<file path="config.mk">
export PLATFORM = asap7
export DESIGN_NAME = truth_table_sweeper
export DESIGN_NICKNAME = d
export VERILOG_FILES = /design/src/rtl/sweep_pkg.sv /design/src/rtl/sweep_hold_timer.sv /design/src/rtl/truth_table_sweeper.sv
export SDC_FILE = /design/constraint.sdc
export NUM_CORES = 1
export LEC_CHECK = 0
export BUFFER_PORTS_ARGS = -buffer_cell BUFx4_ASAP7_75t_R
export CAP_MARGIN = 40
export CORE_MARGIN = 0.75
export CORE_UTILIZATION = 50
export CORNER = TC
export DETAILED_ROUTE_END_ITERATION = 7
export HOLD_SLACK_MARGIN = 6.0
export PLACE_DENSITY_LB_ADDON = 0.05
export SLEW_MARGIN = 5
export SYNTH_ARGS = -nofsm -noshare
export SYNTH_HDL_FRONTEND = slang
export SYNTH_SLANG_ARGS = --single-unit
</file>
<file path="constraint.sdc">
# times in ps, capacitances in fF
create_clock -name clk -period 220 [get_ports clk]
set_input_delay 11 -clock clk [delete_from_list [all_inputs] [get_ports clk]]
set_output_delay 11 -clock clk [all_outputs]
set_load 2 [all_outputs]
</file>
<file path="src/rtl/sweep_pkg.sv">
// Shared types and constants for the truth-table sweeper.
// SWEEP_GOLDEN_EN enables the optional golden-table check in the top.
package sweep_pkg;

  typedef enum logic [1:0] {
    IDLE  = 2'd0,
    DRIVE = 2'd1,
    DONE  = 2'd2
  } sweep_state_t;

  // Reference truth table for a 3-input NAND, indexed by vector (bit 0 = vector 000).
  localparam logic [7:0] GOLDEN_NAND3 = 8'b0111_1111;

  function automatic int clog2(input int value);
    int r;
    r = 0;
    for (int i = 0; i < 32; i++) begin
      if ((1 << r) < value) r++;
    end
    return r;
  endfunction

  // A HOLD of 1 still needs a one-bit counter.
  function automatic int cnt_width(input int hold);
    return (hold <= 1) ? 1 : clog2(hold);
  endfunction

endpackage

</file>
<file path="src/rtl/sweep_hold_timer.sv">
// Hold counter for the sweeper: counts 0..HOLD-1 while enabled and pulses tc
// on the last cycle of each hold, then wraps to zero.
module sweep_hold_timer
  import sweep_pkg::*;
#(
  parameter int HOLD = 10
) (
  input  logic clk,
  input  logic rst,
  input  logic clr,
  input  logic en,
  output logic tc
);

  localparam int CNT_W = cnt_width(HOLD);
  localparam logic [CNT_W-1:0] TC_VAL = CNT_W'(HOLD - 1);

  logic [CNT_W-1:0] cnt;

  assign tc = en && (cnt == TC_VAL);

  always_ff @(posedge clk) begin
    if (rst || clr) begin
      cnt <= '0;
    end else if (tc) begin
      cnt <= '0;
    end else if (en) begin
      cnt <= cnt + CNT_W'(1);
    end
  end

endmodule

</file>
<file path="src/rtl/truth_table_sweeper.sv">
// Exhaustive stimulus generator and response checker for a pair of small combinational DUTs.
// Define SWEEP_GOLDEN_EN to also compare y_a against the GOLDEN truth table.
module truth_table_sweeper
  import sweep_pkg::*;
#(
  parameter int N_IN = 3,
  parameter int HOLD = 10
`ifdef SWEEP_GOLDEN_EN
  ,
  parameter logic [2**N_IN-1:0] GOLDEN = GOLDEN_NAND3
`endif
) (
  input  logic            clk,
  input  logic            rst,
  input  logic            start,
  output logic [N_IN-1:0] vec,
  input  logic            y_a,
  input  logic            y_b,
  output logic            busy,
  output logic            done,
  output logic [N_IN:0]   mismatch_cnt,
  output logic            fail_valid,
  output logic [N_IN-1:0] fail_vec
);

  localparam logic [N_IN-1:0] LAST_VEC = {N_IN{1'b1}};

  sweep_state_t state;
  logic         sample;
  logic         launch;
  logic         fail;

  assign launch = start && (state != DRIVE);

`ifdef SWEEP_GOLDEN_EN
  assign fail = (y_a != y_b) || (y_a != GOLDEN[vec]);
`else
  assign fail = (y_a != y_b);
`endif

  sweep_hold_timer #(.HOLD(HOLD)) u_hold_timer (
    .clk (clk),
    .rst (rst),
    .clr (launch),
    .en  (state == DRIVE),
    .tc  (sample)
  );

  always_ff @(posedge clk) begin
    if (rst) begin
      state        <= IDLE;
      vec          <= '0;
      busy         <= 1'b0;
      done         <= 1'b0;
      mismatch_cnt <= '0;
      fail_valid   <= 1'b0;
      fail_vec     <= '0;
    end else begin
      case (state)
        IDLE, DONE: begin
          if (start) begin
            state        <= DRIVE;
            vec          <= '0;
            busy         <= 1'b1;
            done         <= 1'b0;
            mismatch_cnt <= '0;
            fail_valid   <= 1'b0;
            fail_vec     <= '0;
          end
        end
        DRIVE: begin
          if (sample) begin
            if (fail) begin
              mismatch_cnt <= mismatch_cnt + (N_IN+1)'(1);
              if (!fail_valid) begin
                fail_valid <= 1'b1;
                fail_vec   <= vec;
              end
            end
            // vec stays on the last vector once the sweep completes
            if (vec == LAST_VEC) begin
              state <= DONE;
              busy  <= 1'b0;
              done  <= 1'b1;
            end else begin
              vec <= vec + N_IN'(1);
            end
          end
        end
        default: state <= IDLE;
      endcase
    end
  end

endmodule

</file>
; ---- Word-level counts from Yosys, hierarchy flattened
; Index checks and enable logic that the tools add are counted.
[totals]
reg_bits = 19
elab_cells = 62
[classes]
muxes = 27
n_addsub = 3
n_reduce_logical = 12
n_eq_ne = 12
[ops]
columns = op, n
row1 = 3-bit 2-to-1 mux, 6
row2 = 4-bit 2-to-1 mux, 3
row3 = "2-bit != test, second input constant", 6
row4 = 3-bit case mux with 2 select lines, 2
row5 = 4-bit AND reduction, 3
row6 = "4-bit by 1-bit adder with 4-bit output, second input constant", 2
row7 = 1-bit 2-to-1 mux, 8
row8 = 4-bit case mux with 2 select lines, 1
row9 = 2-bit 2-to-1 mux, 3
row10 = 1-bit case mux with 2 select lines, 3
row11 = 5-bit AND reduction, 1
row12 = "4-bit equality test, second input constant", 1
row13 = 2-bit case mux with 2 select lines, 1
row14 = 2-bit OR reduction, 2
row15 = "3-bit by 1-bit adder with 3-bit output, second input constant", 1
row16 = "3-bit equality test, second input constant", 1
row17 = 3-bit AND reduction, 1
row18 = "2-bit by 1-bit equality test with 1-bit output, second input constant", 1
row19 = "2-bit equality test, second input constant", 1
row20 = 1-bit logical AND, 2
row21 = 2-bit logical NOT, 1
row22 = "2-bit by 1-bit != test with 1-bit output, second input constant", 1
row23 = 2-bit nonzero test, 1
row24 = 1-bit logical OR, 1
row25 = 1-bit != test, 1

; ---- Depth between registers and ports, before layout
; Gate-level depths: netlist (run 1).
[logic_depth]
depth_word = 4
mapped_depth = 5
ltp_nobuf = 4

; ---- By module
; From an unflattened synthesis (run 1), not the netlist that was laid out.
[hier_totals]
cells_unflattened = 124
area_unflattened_um2 = 15.265
[by_module_without_submodules]
columns = module, seq_area_each_um2, area_each_um2, n_inst, cells_per_inst
row1 = truth_table_sweeper, 4.374, 11.985, 1, 99
row2 = sweep_hold_timer, 1.166, 3.280, 1, 25

; ---- Worst setup path before layout (run 1)
; OpenSTA, ideal clock, no wires.
[synth_timing]
path_type = reg-to-reg
from = reg vec[2]
to = reg done
path_stages_with_launch = 5
slack_ps = -11.9
path_buffers = 0
arrival_ps = 210.6
t_required_ps = 198.8
path_cell_list = DFFHQNx1 OR3x1 OR5x1 OR4x1 OAI21x1
[synth_between]
elab_chain_cells = 3
[synth_rtl]
columns = item, line_no
row1 = "start, declared", truth_table_sweeper.sv:16  ; output logic [N_IN-1:0] vec,
row2 = "start signal, assigned", truth_table_sweeper.sv:86  ; vec <= vec + N_IN'(1);
row3 = 3-bit equality test, truth_table_sweeper.sv:81  ; if (vec == LAST_VEC) begin
row4 = 2-bit != test (no source line), --
row5 = 4-bit AND reduction (no source line), --
row6 = "end signal, assigned", truth_table_sweeper.sv:54  ; done <= 1'b0;
row7 = "end signal, assigned", truth_table_sweeper.sv:65  ; done <= 1'b0;
row8 = "end signal, assigned", truth_table_sweeper.sv:84  ; done <= 1'b1;
row9 = "end, declared", truth_table_sweeper.sv:20  ; output logic done,
; No other way between the ends.
; A chain may end at the register's enable or synchronous reset.

; ---- Worst setup path in the final report (run 1)
[layout_timing]
from = reg u_hold_timer.cnt[0]
to = reg mismatch_cnt[3]
[layout_between]
elab_chain_cells = 4
[layout_rtl]
columns = item, line_no
row1 = "start, declared", sweep_hold_timer.sv:18  ; logic [CNT_W-1:0] cnt;
row2 = "start signal, assigned", sweep_hold_timer.sv:28  ; cnt <= cnt + CNT_W'(1);
row3 = 4-bit equality test, sweep_hold_timer.sv:20  ; assign tc = en && (cnt == TC_VAL);
row4 = 1-bit logical AND, sweep_hold_timer.sv:20
row5 = 2-bit != test (no source line), --
row6 = 4-bit AND reduction (no source line), --
row7 = "end signal, assigned", truth_table_sweeper.sv:74  ; mismatch_cnt <= mismatch_cnt + (N_IN+1)'(1);
row8 = "end, declared", truth_table_sweeper.sv:21  ; output logic [N_IN:0] mismatch_cnt,
; No other way between the ends.

==> results.md, run 1 <==
* Std-Cell Rows at 19
* CP max stage cell: DFFHQNx1
* P&R area growth vs syn at 31.64%
* Dominant cells by area after synthesis: DFFHQNx1 39%, INVx1 6.2%, OR3x1 5.0%, OR4x1 3.6%, OA211x2 3.3%
* Fin area at around 19 sq um
* Arrival @ worst endpoint at 263 ps
* Crit-path most repeated cell: BUFx3
* PwrDens at between 9000 and 10000 nW/um^2
* Mapped cell area at approximately 14 sq um
* IO buf count at 17
* Crit Path Category: reg -> reg
* GPL Wtd Cong at just under 0.5
* Sequential fraction of the synthesis area at 39.42%
* Routed Antenna Nets at 0
* I/O Pins at 18
* Clock sinks at 19
* H-tree levels at 1
* Synth Area per Inst at between 0.1 and 0.15 sq um
* Worst-skew pair later-pin latency at 46 ps
* Routed len/inst at 1.454 um
* RSZ-0062 raised after global routing: yes
* Largest net degree at the start of global routing at 11
* Worst EP required at 265 ps
* Final Net Count at between 150 and 200
* GRT overflow at 0
* Clock-pin slew on the worst setup and hold paths at around 33 ps
* Cell taking the most area after synthesis: DFFHQNx1
* Ant diodes at 0
* Tmin final at 217.9 ps
* CTS max path bufs at 2
* Fin Clk Skew at between 3 and 4 ps
* Post-Route WL at roughly 270 um
* Initial DRC count at 18
* Worst hold path class: in -> reg
* Placed Area at between 15 and 20 sq um
* Seq. cell area at ~5.5 sq um
* Hold Slack at ~10 ps
* Synth cell count leaders: 20 x INVx1, 19 x DFFHQNx1, 8 x OR3x1
* Area of the multi-input gates at between 7 and 8 sq um
* Status: finished clean
* Synth Warn # at 1
* Most frequent cell after synthesis: INVx1
* Leak pwr at 0.01851 uW
* First-pass GRT wire length at 459 um
* Worst VDD drop at between 5 and 6 mV
* Sum of buffers and inverters on the critical path at 2
* Die Wd at slightly below 7 um
* CP top delay family: simple AND/OR/NAND/NOR gates
* Distinct cells, synth at 30
* Share of layout cells above drive strength 1 at 41.38%
* Die H at between 6 and 7 um
* Worst-Margin Slew at between 50 and 60 ps
* Core area at 27.15 sq um
* Via count of the routed design at 1132
* Post-DR vias/cell at between 6 and 7
* Post-synthesis register bit count at 19
* Dpl hpwl at 208.7 um
* Max-slew violation count at 0
* CP max stage delay at roughly 66 ps
* CP startpoint kind: flop
* CP max FO at 4
* Routed wire length on M3 at around 130 um
* Cells after Synth at 109
* Die area at approximately 46 sq um
* Final period utilization at approximately 99%
* CTS tree: done
* TritonCTS buffer count at 3
* DRC at 0
* Drt pass-1 iters at 3
* FFs w/ async S/R, synth at 0%
* M4 WL at around 20 um
* Max-cap viol count at 0
* Slew HR at around 84%
* Initial Util at about half
* Synthesized Nets at about 110
* Synth top area share at about two fifths
* M2 Wirelength at between 100 and 150 um
* Vias in the first global route at 1110
* Layout filler cell count at roughly 160
* Crit end category: flop
* Clock root buffer master: BUFx2
* Main synth FF type: DFFHQNx1
* Crit-path cells: BUFx3, OR5x1, BUFx3, OR3x1, AO32x1
* Final Setup Violations at 0
* GRT Total Usage at around 8.2%
* Fmax at approximately 4600 MHz
* Hold Vio Cnt, Final at 0
state kept, by name (all words and copies together), names as in the netlist:
register / flops
fail_valid: 1
mismatch_cnt: 4
busy: 1
state: 2
u_hold_timer.cnt: 4
vec: 3
fail_vec: 3
done: 1
final timing paths:
kind	startpoint	to	slack (ps)	cells after the start
min reg2reg	done	done	51	1
min	start	state[1]	10	4
max	u_hold_timer.cnt[0]	mismatch_cnt[3]	2	5
max reg2reg	u_hold_timer.cnt[0]	mismatch_cnt[3]	2	5
per-layer routing:
metal	vias up	GRT usage, %	part of all wire, %
M4	17	2.017	7.5
M6	0	0	0
M2	598	18.00	38
M5	0	2.883	3.4
M1	455	-	-
M3	62	16.81	50
M7	-	0	0
area by class of cell:
type / instances / share of cell area, %
Clock buffer: 4 / 1.576
Inverter: 21 / 5.122
Multi-Input combinational cell: 66 / 39.72
Sequential cell: 19 / 29.94
Tap cell: 38 / 5.989
Timing Repair Buffer: 35 / 17.65
stage by stage:
| step | utilization [%] | TNS (ps) | worst slack, ps | instances | power [uW] |
|---|---|---|---|---|---|
| CTS | 67.83 | 0 | 1.592 | 182 | 179.2 |
| global placement | 65.95 | 0 | 2.851 | 175 | 132.2 |
| global route | 68.15 | -16.59 | -5.609 | 183 | 183.8 |
| finish | 68.15 | 0 | 2.107 | 183 | 178.3 |
| detailed placement | 65.95 | 0 | 4.240 | 175 | 132.3 |
| floorplan | - | -16.56 | -4.974 | 109 | 124.9 |
power by group:
part           switching [uW]  internal (uW)  total, uW
logic                    13.2           11.7       24.9
registers               0.997            103        104
clock network            30.9           18.6       49.5
logic make-up (layout without fill, tap and decap cells):
kind of cell | after synthesis | in the layout | share of synthesized area, %
xor gates and xnor gates | 4 | 4 | 4.668
buffers and inverters | 24 | 60 | 8.299
DFF | 19 | 19 | 39.42
AOI/OAI and AO/OA | 24 | 24 | 20.95
and+or+nand+nor | 38 | 38 | 26.66
layout by cell type, fill, tap and decap left out, drive strengths merged, types with 4 or more instances in the layout:
| master | instances |
|---|---|
| INV | 21 |
| OR3 | 8 |
| NAND2 | 4 |
| OA211 | 4 |
| OR4 | 5 |
| DFFHQN | 19 |
| AND3 | 5 |
| AND2 | 6 |
| OA21 | 4 |
| BUF | 39 |
worst min-delay path: cells and delay by family:
family / cells / cell delay (ps)
AO/OA/AOI/OAI: 1 / 9
buffers and inverters: 2 / 37
AND/OR/NAND/NOR: 1 / 18
timing repair:
item | 4_1_cts | 5_1_grt
setup buffers | 0 | 1
setup endpoints to repair | 0 | 10
resized for setup | 0 | 0
hold buffers | 3 | 0
hold endpoints to repair | 3 | 0
Note: power is estimated with default switching activity, not from simulation.
==> inputs of run 2 (changes only) <==
--- a/config.mk
+++ b/config.mk
@@ -16,4 +16,6 @@
 export SLEW_MARGIN = 5
 export SYNTH_ARGS = -nofsm -noshare
 export SYNTH_HDL_FRONTEND = slang
+export SYNTH_HIERARCHICAL = 1
+export SYNTH_MINIMUM_KEEP_SIZE = 0
 export SYNTH_SLANG_ARGS = --single-unit
==> run 2 against run 1 <==
  * The run now ends with negative setup slack unresolved
  * Utilization is 2.6 points higher
  * Routed wire length is 11% higher
  * Clock power is 91% higher
  * Design area is 14% higher
  * First-iteration DRC count is 33% lower
  * Die area is 6.7% higher
  * Non-clock buffer count is 10 higher
  * Synthesized cell count is 14% higher
  * Critical endpoint is now mismatch_cnt[1]
  * Largest cell class unchanged
==> results.md, run 2 <==
* Slew HR at 84.61% (was 84.19%)
* Sequential fraction of the synthesis area at 36.29% (was 39.42%)
* Routed wire length on M3 at 144 um (was 134 um)
* Worst hold path class: in -> reg (unchanged)
* FFs w/ async S/R, synth at 0% (unchanged)
* Routed Antenna Nets at 0 (unchanged)
* Std-Cell Rows at 20 (was 19)
* Place WS at -75.28 ps (was 4.240 ps)
* Distinct cells, synth at 30 (unchanged)
* GRT Total Usage at 7.899% (was 8.179%)
* GRT overflow at 0 (unchanged)
* Clock-pin slew on the worst setup and hold paths at 37 ps (was 33 ps)
* Vias in the first global route at 1185 (was 1110)
* Tmin final at 297.1 ps (was 217.9 ps)
* Worst-skew pair later-pin latency at 48 ps (was 46 ps)
* Clock root buffer master: BUFx2 (unchanged)
* Clock sinks at 19 (unchanged)
* Commonest cells after routing, fill and taps aside: 23 x BUFx3, 19 x DFFHQNx1, 17 x INVx1, 17 x BUFx4 (was 19 x INVx1, 19 x DFFHQNx1, 17 x BUFx4)
* Register share of total power at 44.8% (was 58.3%)
* Dominant cells by area after synthesis: DFFHQNx1 36%, INVx1 5.4%, OA21x2 5.3%, AND2x2 4.6%, NOR2x1 4.6% (was DFFHQNx1 39%, INVx1 6.2%, OR3x1 5.0%, OR4x1 3.6%, OA211x2 3.3%)
* TritonCTS buffer count at 3 (unchanged)
* Synth top area share at 36.29% (was 39.42%)
* H-tree levels at 1 (unchanged)
* Post-DR vias/cell at 5.952 (was 6.186)
* CTS max path bufs at 2 (unchanged)
* Drt pass-1 iters at 2 (was 3)
* Mapped cell area at 15.27 sq um (was 14.06 sq um)
* Layout filler cell count at 162 (was 155)
* Cells after Synth at 124 (was 109)
* Routed len/inst at 1.411 um (was 1.454 um)
* Total power at 234.8 uW (was 178.3 uW)
* Placed Area at 19.52 sq um (was 17.90 sq um)
* Initial DRC count at 12 (was 18)
* DRC at 0 (unchanged)
* Hold Vio Cnt, Final at 0 (unchanged)
* GPL Wtd Cong at 0.5035 (was 0.4827)
* Max-slew violation count at 0 (unchanged)
* Synth cell count leaders: 19 x DFFHQNx1, 19 x INVx1, 8 x AND2x2, 8 x NOR2x1, 8 x OA21x2 (was 20 x INVx1, 19 x DFFHQNx1, 8 x OR3x1)
* Switch share at 22.69% (was 25.25%)
* Die H at 7.025 um (was 6.801 um)
* CP startpoint kind: flop (unchanged)
* Power share of the clock group at 40.2% (was 27.7%)
* M2 Wirelength at 113 um (was 102 um)
* Crit end category: flop (unchanged)
* P&R area growth vs syn at 37.82% (was 31.64%)
* Post-Route WL at 295 um (was 266 um)
* Core area at 29.74 sq um (was 27.15 sq um)
* Top Registers: mismatch_cnt x4, u_hold_timer/cnt x4 (was mismatch_cnt x4, u_hold_timer.cnt x4)
* Main synth FF type: DFFHQNx1 (unchanged)
* Die area at 49.35 sq um (was 46.25 sq um)
* Worst EP required at 269 ps (was 265 ps)
* Final Net Count at 175 (was 151)
* Setup ws final at -77.14 ps (was 2.107 ps)
* Worst-Margin Slew at 49.24 ps (was 50.60 ps)
* CTS tree: done (unchanged)
* Fin Clk Skew at 4.124 ps (was 3.620 ps)
* Cell taking the most area after synthesis: DFFHQNx1 (unchanged)
* Crit-path cells: INVx5, NAND2x2, INVx3, INVx3, NOR2x2, AND4x2, INVx2, OR4x1, AO32x1, AO32x1 (was BUFx3, OR5x1, BUFx3, OR3x1, AO32x1)
* Leak pwr at 0.02272 uW (was 0.01851 uW)
* Status: finished with violations (was finished clean)
* First-pass GRT wire length at 502 um (was 459 um)
* Setup TNS at -905.1 ps (was 0 ps)
* Commonest non-fill, non-tap cell in the layout: BUFx3
* Synthesized Nets at 129 (was 114)
* M4 WL at 31 um (was 20 um)
* Post-synthesis register bit count at 19 (unchanged)
* Fin area at 21.04 sq um (was 18.50 sq um)
* Violated checks: negative setup slack
* Internal power at 181.5 uW (was 133.3 uW)
* RSZ-0062 raised after global routing: yes (unchanged)
* CP max stage cell: DFFHQNx1 (unchanged)
* IO buf count at 17 (unchanged)
* Synth Area per Inst at 0.1231 sq um (was 0.1289 sq um)
* Synth Warn # at 33 (was 1)
* I/O Pins at 18 (unchanged)
* Ant diodes at 0 (unchanged)
* Arrival @ worst endpoint at 346 ps (was 263 ps)
* Die Wd at 7.025 um (was 6.801 um)
* Max-cap viol count at 0 (unchanged)
* CP max stage delay at 73 ps (was 66 ps)
* CP max FO at 7 (was 4)
* Largest net degree at the start of global routing at 13 (was 11)
* Via count of the routed design at 1244 (was 1132)
* Final period utilization at 135.1% (was 99.04%)
* Fmax at 3365 MHz (was 4589 MHz)
* Sw Pwr at 53.27 uW (was 45.03 uW)
* Crit Path Category: reg -> reg (unchanged)
* Logic pwr share at 15.0% (was 13.9%)
* Share of layout cells above drive strength 1 at 49.11% (was 41.38%)
* Final Setup Violations at 15 (was 0)
* Initial Util at 51.32% (was 51.77%)
* PwrDens at 11160 nW/um^2 (was 9638 nW/um^2)
* Hold Slack at 12.34 ps (was 10.26 ps)
* Dpl hpwl at 225.9 um (was 208.7 um)
* Worst VDD drop at 9.626 mV (was 5.039 mV)
[run 2: worst max-delay path: cells and delay by family (launching register included)]
family / cells / cell delay, ps
compound gates: 2 / 69
buf+inv: 4 / 44
flops: 1 / 73
simple gates: 4 / 111
[run 2: layer usage]
metal  part of all wire [%]  GRT usage [%]
M2                       38          17.28
M3                       49          16.35
M4                       11          3.223
M5                      1.7          1.580
M6                        0              0
M7                        0              0
[run 2: power groups by stage]
stage / logic [uW] / registers (uW) / clock network (uW)
after global placement: 31.9 / 110 / 0
after global routing: 36.9 / 105 / 99.1
final: 35.2 / 105 / 94.3
after CTS: 34.7 / 105 / 95.6
after detailed placement: 32.2 / 110 / 0
after floorplan: 22.8 / 110 / 0
[run 2: area by class of cell]
cell class / instances / area, sq um / area share (%)
clock buffer: 4 / 0.6561 / 3.119
inverter: 22 / 1.108 / 5.267
multi-input combinational: 79 / 8.311 / 39.50
sequential: 19 / 5.540 / 26.33
tap: 40 / 1.166 / 5.544
timing repair buffer: 45 / 4.257 / 20.24
[run 2: kinds of logic (layout without fill, tap and decap cells)]
group / count (synthesis) / in the layout / synth area share, %
AOI/OAI and AO/OA: 29 / 29 / 20.92
xor gates and xnor gates: 4 / 4 / 4.394
buffers and inverters: 26 / 71 / 9.742
DFF: 19 / 19 / 36.29
and+or+nand+nor: 46 / 46 / 28.65
[run 2: path summary, 6_finish.rpt]
kind	from	end	slack [ps]	cells past startpoint
max reg2reg	state[0]	mismatch_cnt[1]	-77	10
max	state[0]	mismatch_cnt[1]	-77	10
min	rst	mismatch_cnt[0]	12	4
min reg2reg	busy	busy	57	1
[run 2: through the flow]
step / util, % / cells
2_1_floorplan: - / 124
3_3_place_gp: 65.64 / 196
3_5_place_dp: 65.64 / 196
4_1_cts: 70.93 / 209
5_1_grt: 70.74 / 209
6_report: 70.74 / 209
[run 2: repair_timing]
action | 4_1_cts | 5_1_grt
setup endpoints to repair | 15 | 18
pin swaps | 12 | 7
hold buffers | 3 | 0
setup buffers | 6 | 5
gates resized for setup | 5 | 2
endpoints found under the hold margin | 3 | 0
==> inputs of run 3 (changes only) <==
--- a/config.mk
+++ b/config.mk
@@ -13,7 +13,8 @@
 export DETAILED_ROUTE_END_ITERATION = 7
 export HOLD_SLACK_MARGIN = 6.0
 export PLACE_DENSITY_LB_ADDON = 0.05
-export SLEW_MARGIN = 5
+export SETUP_SLACK_MARGIN = 30.0
+export SLEW_MARGIN = 10
 export SYNTH_ARGS = -nofsm -noshare
 export SYNTH_HDL_FRONTEND = slang
 export SYNTH_HIERARCHICAL = 1
==> run 3 against run 2 <==
  * The flow still finishes with violations (negative setup slack)
  * Critical path depth stayed put
  * Count of clock-buffer cells in the layout stayed put
  * Sequential cell count stayed put
==> results.md, run 3 (synthesis results as in run 2) <==
* Status: finished with violations (unchanged)
* Violated checks: negative setup slack (unchanged)
* Clock sinks at 19 (unchanged)
* Dpl hpwl at 224.5 um (was 225.9 um)
* Slew HR at 82.83% (was 84.61%)
* Initial DRC count at 21 (was 12)
* Routed len/inst at 1.479 um (was 1.411 um)
* Drt pass-1 iters at 2 (unchanged)
* CP max FO at 7 (unchanged)
* Commonest cells after routing, fill and taps aside: 20 x BUFx3, 19 x DFFHQNx1, 17 x BUFx4 (was 23 x BUFx3, 19 x DFFHQNx1, 17 x INVx1, 17 x BUFx4)
* Reg-to-reg startpoint: state[0] (unchanged)
* Initial Util at 51.32% (unchanged)
* First-pass GRT wire length at 517 um (was 502 um)
* Routed wire length on M3 at 161 um (was 144 um)
* Via count of the routed design at 1241 (was 1244)
* Worst-skew pair later-pin latency at 48 ps (about the same)
* Arrival @ worst endpoint at 343 ps (was 346 ps)
* Worst reg-to-reg setup slack at -74 ps (was -77 ps)
* Min-Delay Endpoint: mismatch_cnt[0] (unchanged)
* Reg2reg end: mismatch_cnt[3] (was mismatch_cnt[1])
* Worst-Margin Slew at 54.94 ps (was 49.24 ps)
* Worst hold path class: in -> reg (unchanged)
* P&R area growth vs syn at 40.98% (was 37.82%)
* GPL Wtd Cong at 0.5021 (was 0.5035)
* Worst EP required at 268 ps (was 269 ps)
* Share of layout cells above drive strength 1 at 51.46% (was 49.11%)
* Layout filler cell count at 149 (was 162)
* TritonCTS buffer count at 3 (unchanged)
* M2 Wirelength at 119 um (was 113 um)
* Crit end category: flop (unchanged)
* Std-Cell Rows at 20 (unchanged)
* Max-cap viol count at 0 (unchanged)
* CP startpoint kind: flop (unchanged)
* WHS Path Cells at 4 (unchanged)
* GRT overflow at 0 (unchanged)
* Place WS at -73.34 ps (was -75.28 ps)
* I/O Pins at 18 (unchanged)
* CTS max path bufs at 2 (unchanged)
* GRT Total Usage at 8.158% (was 7.899%)
* Clock-pin slew on the worst setup and hold paths at 36 ps (was 37 ps)
* Core area at 29.74 sq um (unchanged)
* Max-slew violation count at 0 (unchanged)
* Largest net degree at the start of global routing at 12 (was 13)
* Routed Antenna Nets at 0 (unchanged)
* Worst VDD drop at 4.584 mV (was 9.626 mV)
* H-tree levels at 1 (unchanged)
* M4 WL at 23 um (was 31 um)
* Hold Vio Cnt, Final at 0 (unchanged)
* Post-DR vias/cell at 5.882 (was 5.952)
* Final Net Count at 177 (was 175)
* Setup ws final at -74.46 ps (was -77.14 ps)
* Final Setup Violations at 17 (was 15)
* Commonest non-fill, non-tap cell in the layout: BUFx3 (unchanged)
* Die area at 49.35 sq um (unchanged)
* Die H at 7.025 um (unchanged)
* IO buf count at 17 (unchanged)
* Layout Utilization at 72.35% (was 70.74%)
* Die Wd at 7.025 um (unchanged)
* Crit Path Category: reg -> reg (unchanged)
* Tmin final at 294.5 ps (was 297.1 ps)
* Vias in the first global route at 1182 (was 1185)
* Fmax at 3396 MHz (was 3365 MHz)
* Top Registers: mismatch_cnt x4, u_hold_timer/cnt x4 (unchanged)
* Clock root buffer master: BUFx2 (unchanged)
* Ant diodes at 0 (unchanged)
* Hold Crit Start: rst (unchanged)
* FF-to-FF path depth at 10 (unchanged)
* Leak pwr at 0.02382 uW (was 0.02272 uW)
* RSZ-0062 raised after global routing: yes (unchanged)
* CTS tree: done (unchanged)
* DRC at 0 (unchanged)
* Post-Route WL at 312 um (was 295 um)
* Final period utilization at 133.8% (was 135.1%)
* Fin Clk Skew at 4.243 ps (was 4.124 ps)
* PwrDens at 9772 nW/um^2 (was 11160 nW/um^2)
-- run 3: timing repair --
action,CTS,global route
pin swaps,17,8
setup buffers,5,3
endpoints found under the hold margin,6,0
gates cloned,0,0
setup endpoints to repair,19,21
gates resized for setup,8,5
hold buffers,3,0
-- run 3: critical path, stage by stage (launching register included) --
cell and delay, ps:
DFFHQNx1 72, INVx5 14, NAND2x2 12, INVx3 12, INVx3 9, NOR2x2 11
AND4x2 38, INVx2 9, OR4x1 50, AO32x1 38, AO32x1 30
-- run 3: worst max-delay path by stage --
stage                     startpoint  slack (ps)  cells after the start               to
after floorplan             state[0]        -102                     11  mismatch_cnt[1]
after global placement      state[0]         -70                     10  mismatch_cnt[1]
after detailed placement    state[0]         -73                     10  mismatch_cnt[3]
after CTS                   state[0]         -71                     10  mismatch_cnt[3]
after global routing        state[0]         -84                     10  mismatch_cnt[3]
final                       state[0]         -74                     10  mismatch_cnt[3]
-- run 3: cell type report --
class / instances / area, sq um / area share (%)
sequential: 19 / 5.540 / 25.75
timing repair buffer: 47 / 4.724 / 21.95
multi-input combinational: 79 / 8.544 / 39.70
clock buffer: 4 / 0.4228 / 1.965
inverter: 22 / 1.123 / 5.217
tap: 40 / 1.166 / 5.420
-- run 3: where the power goes --
| part | internal (uW) | switching [uW] |
|---|---|---|
| Combinational | 20.6 | 17.2 |
| Clock | 33.1 | 33.9 |
| Sequential | 104 | 1.87 |
-- run 3: per-layer routing --
| layer | vias up | track usage [%] | part of all wire (%) |
|---|---|---|---|
| M3 | 67 | 16.61 | 52 |
| M5 | 0 | 2.722 | 2.6 |
| M6 | 0 | 0 | 0 |
| M4 | 16 | 2.120 | 7.4 |
| M2 | 646 | 18.36 | 38 |
| M1 | 512 | - | - |
| M7 | - | 0 | 0 |
-- run 3: metrics by stage --
step / total power, uW / cell area (sq um) / hold WS [ps] / std cells / TNS, ps
6_report: 210.3 / 21.52 / 14.64 / 211 / -991.4
5_1_grt: 215.7 / 21.52 / 13.33 / 211 / -1130
4_1_cts: 209.5 / 20.95 / 13.08 / 208 / -832.5
3_5_place_dp: 141.4 / 19.52 / 42.64 / 196 / -775.2
3_3_place_gp: 141.1 / 19.52 / 42.98 / 196 / -736.2
2_1_floorplan: 132.3 / 15.45 / 28.69 / 124 / -1067
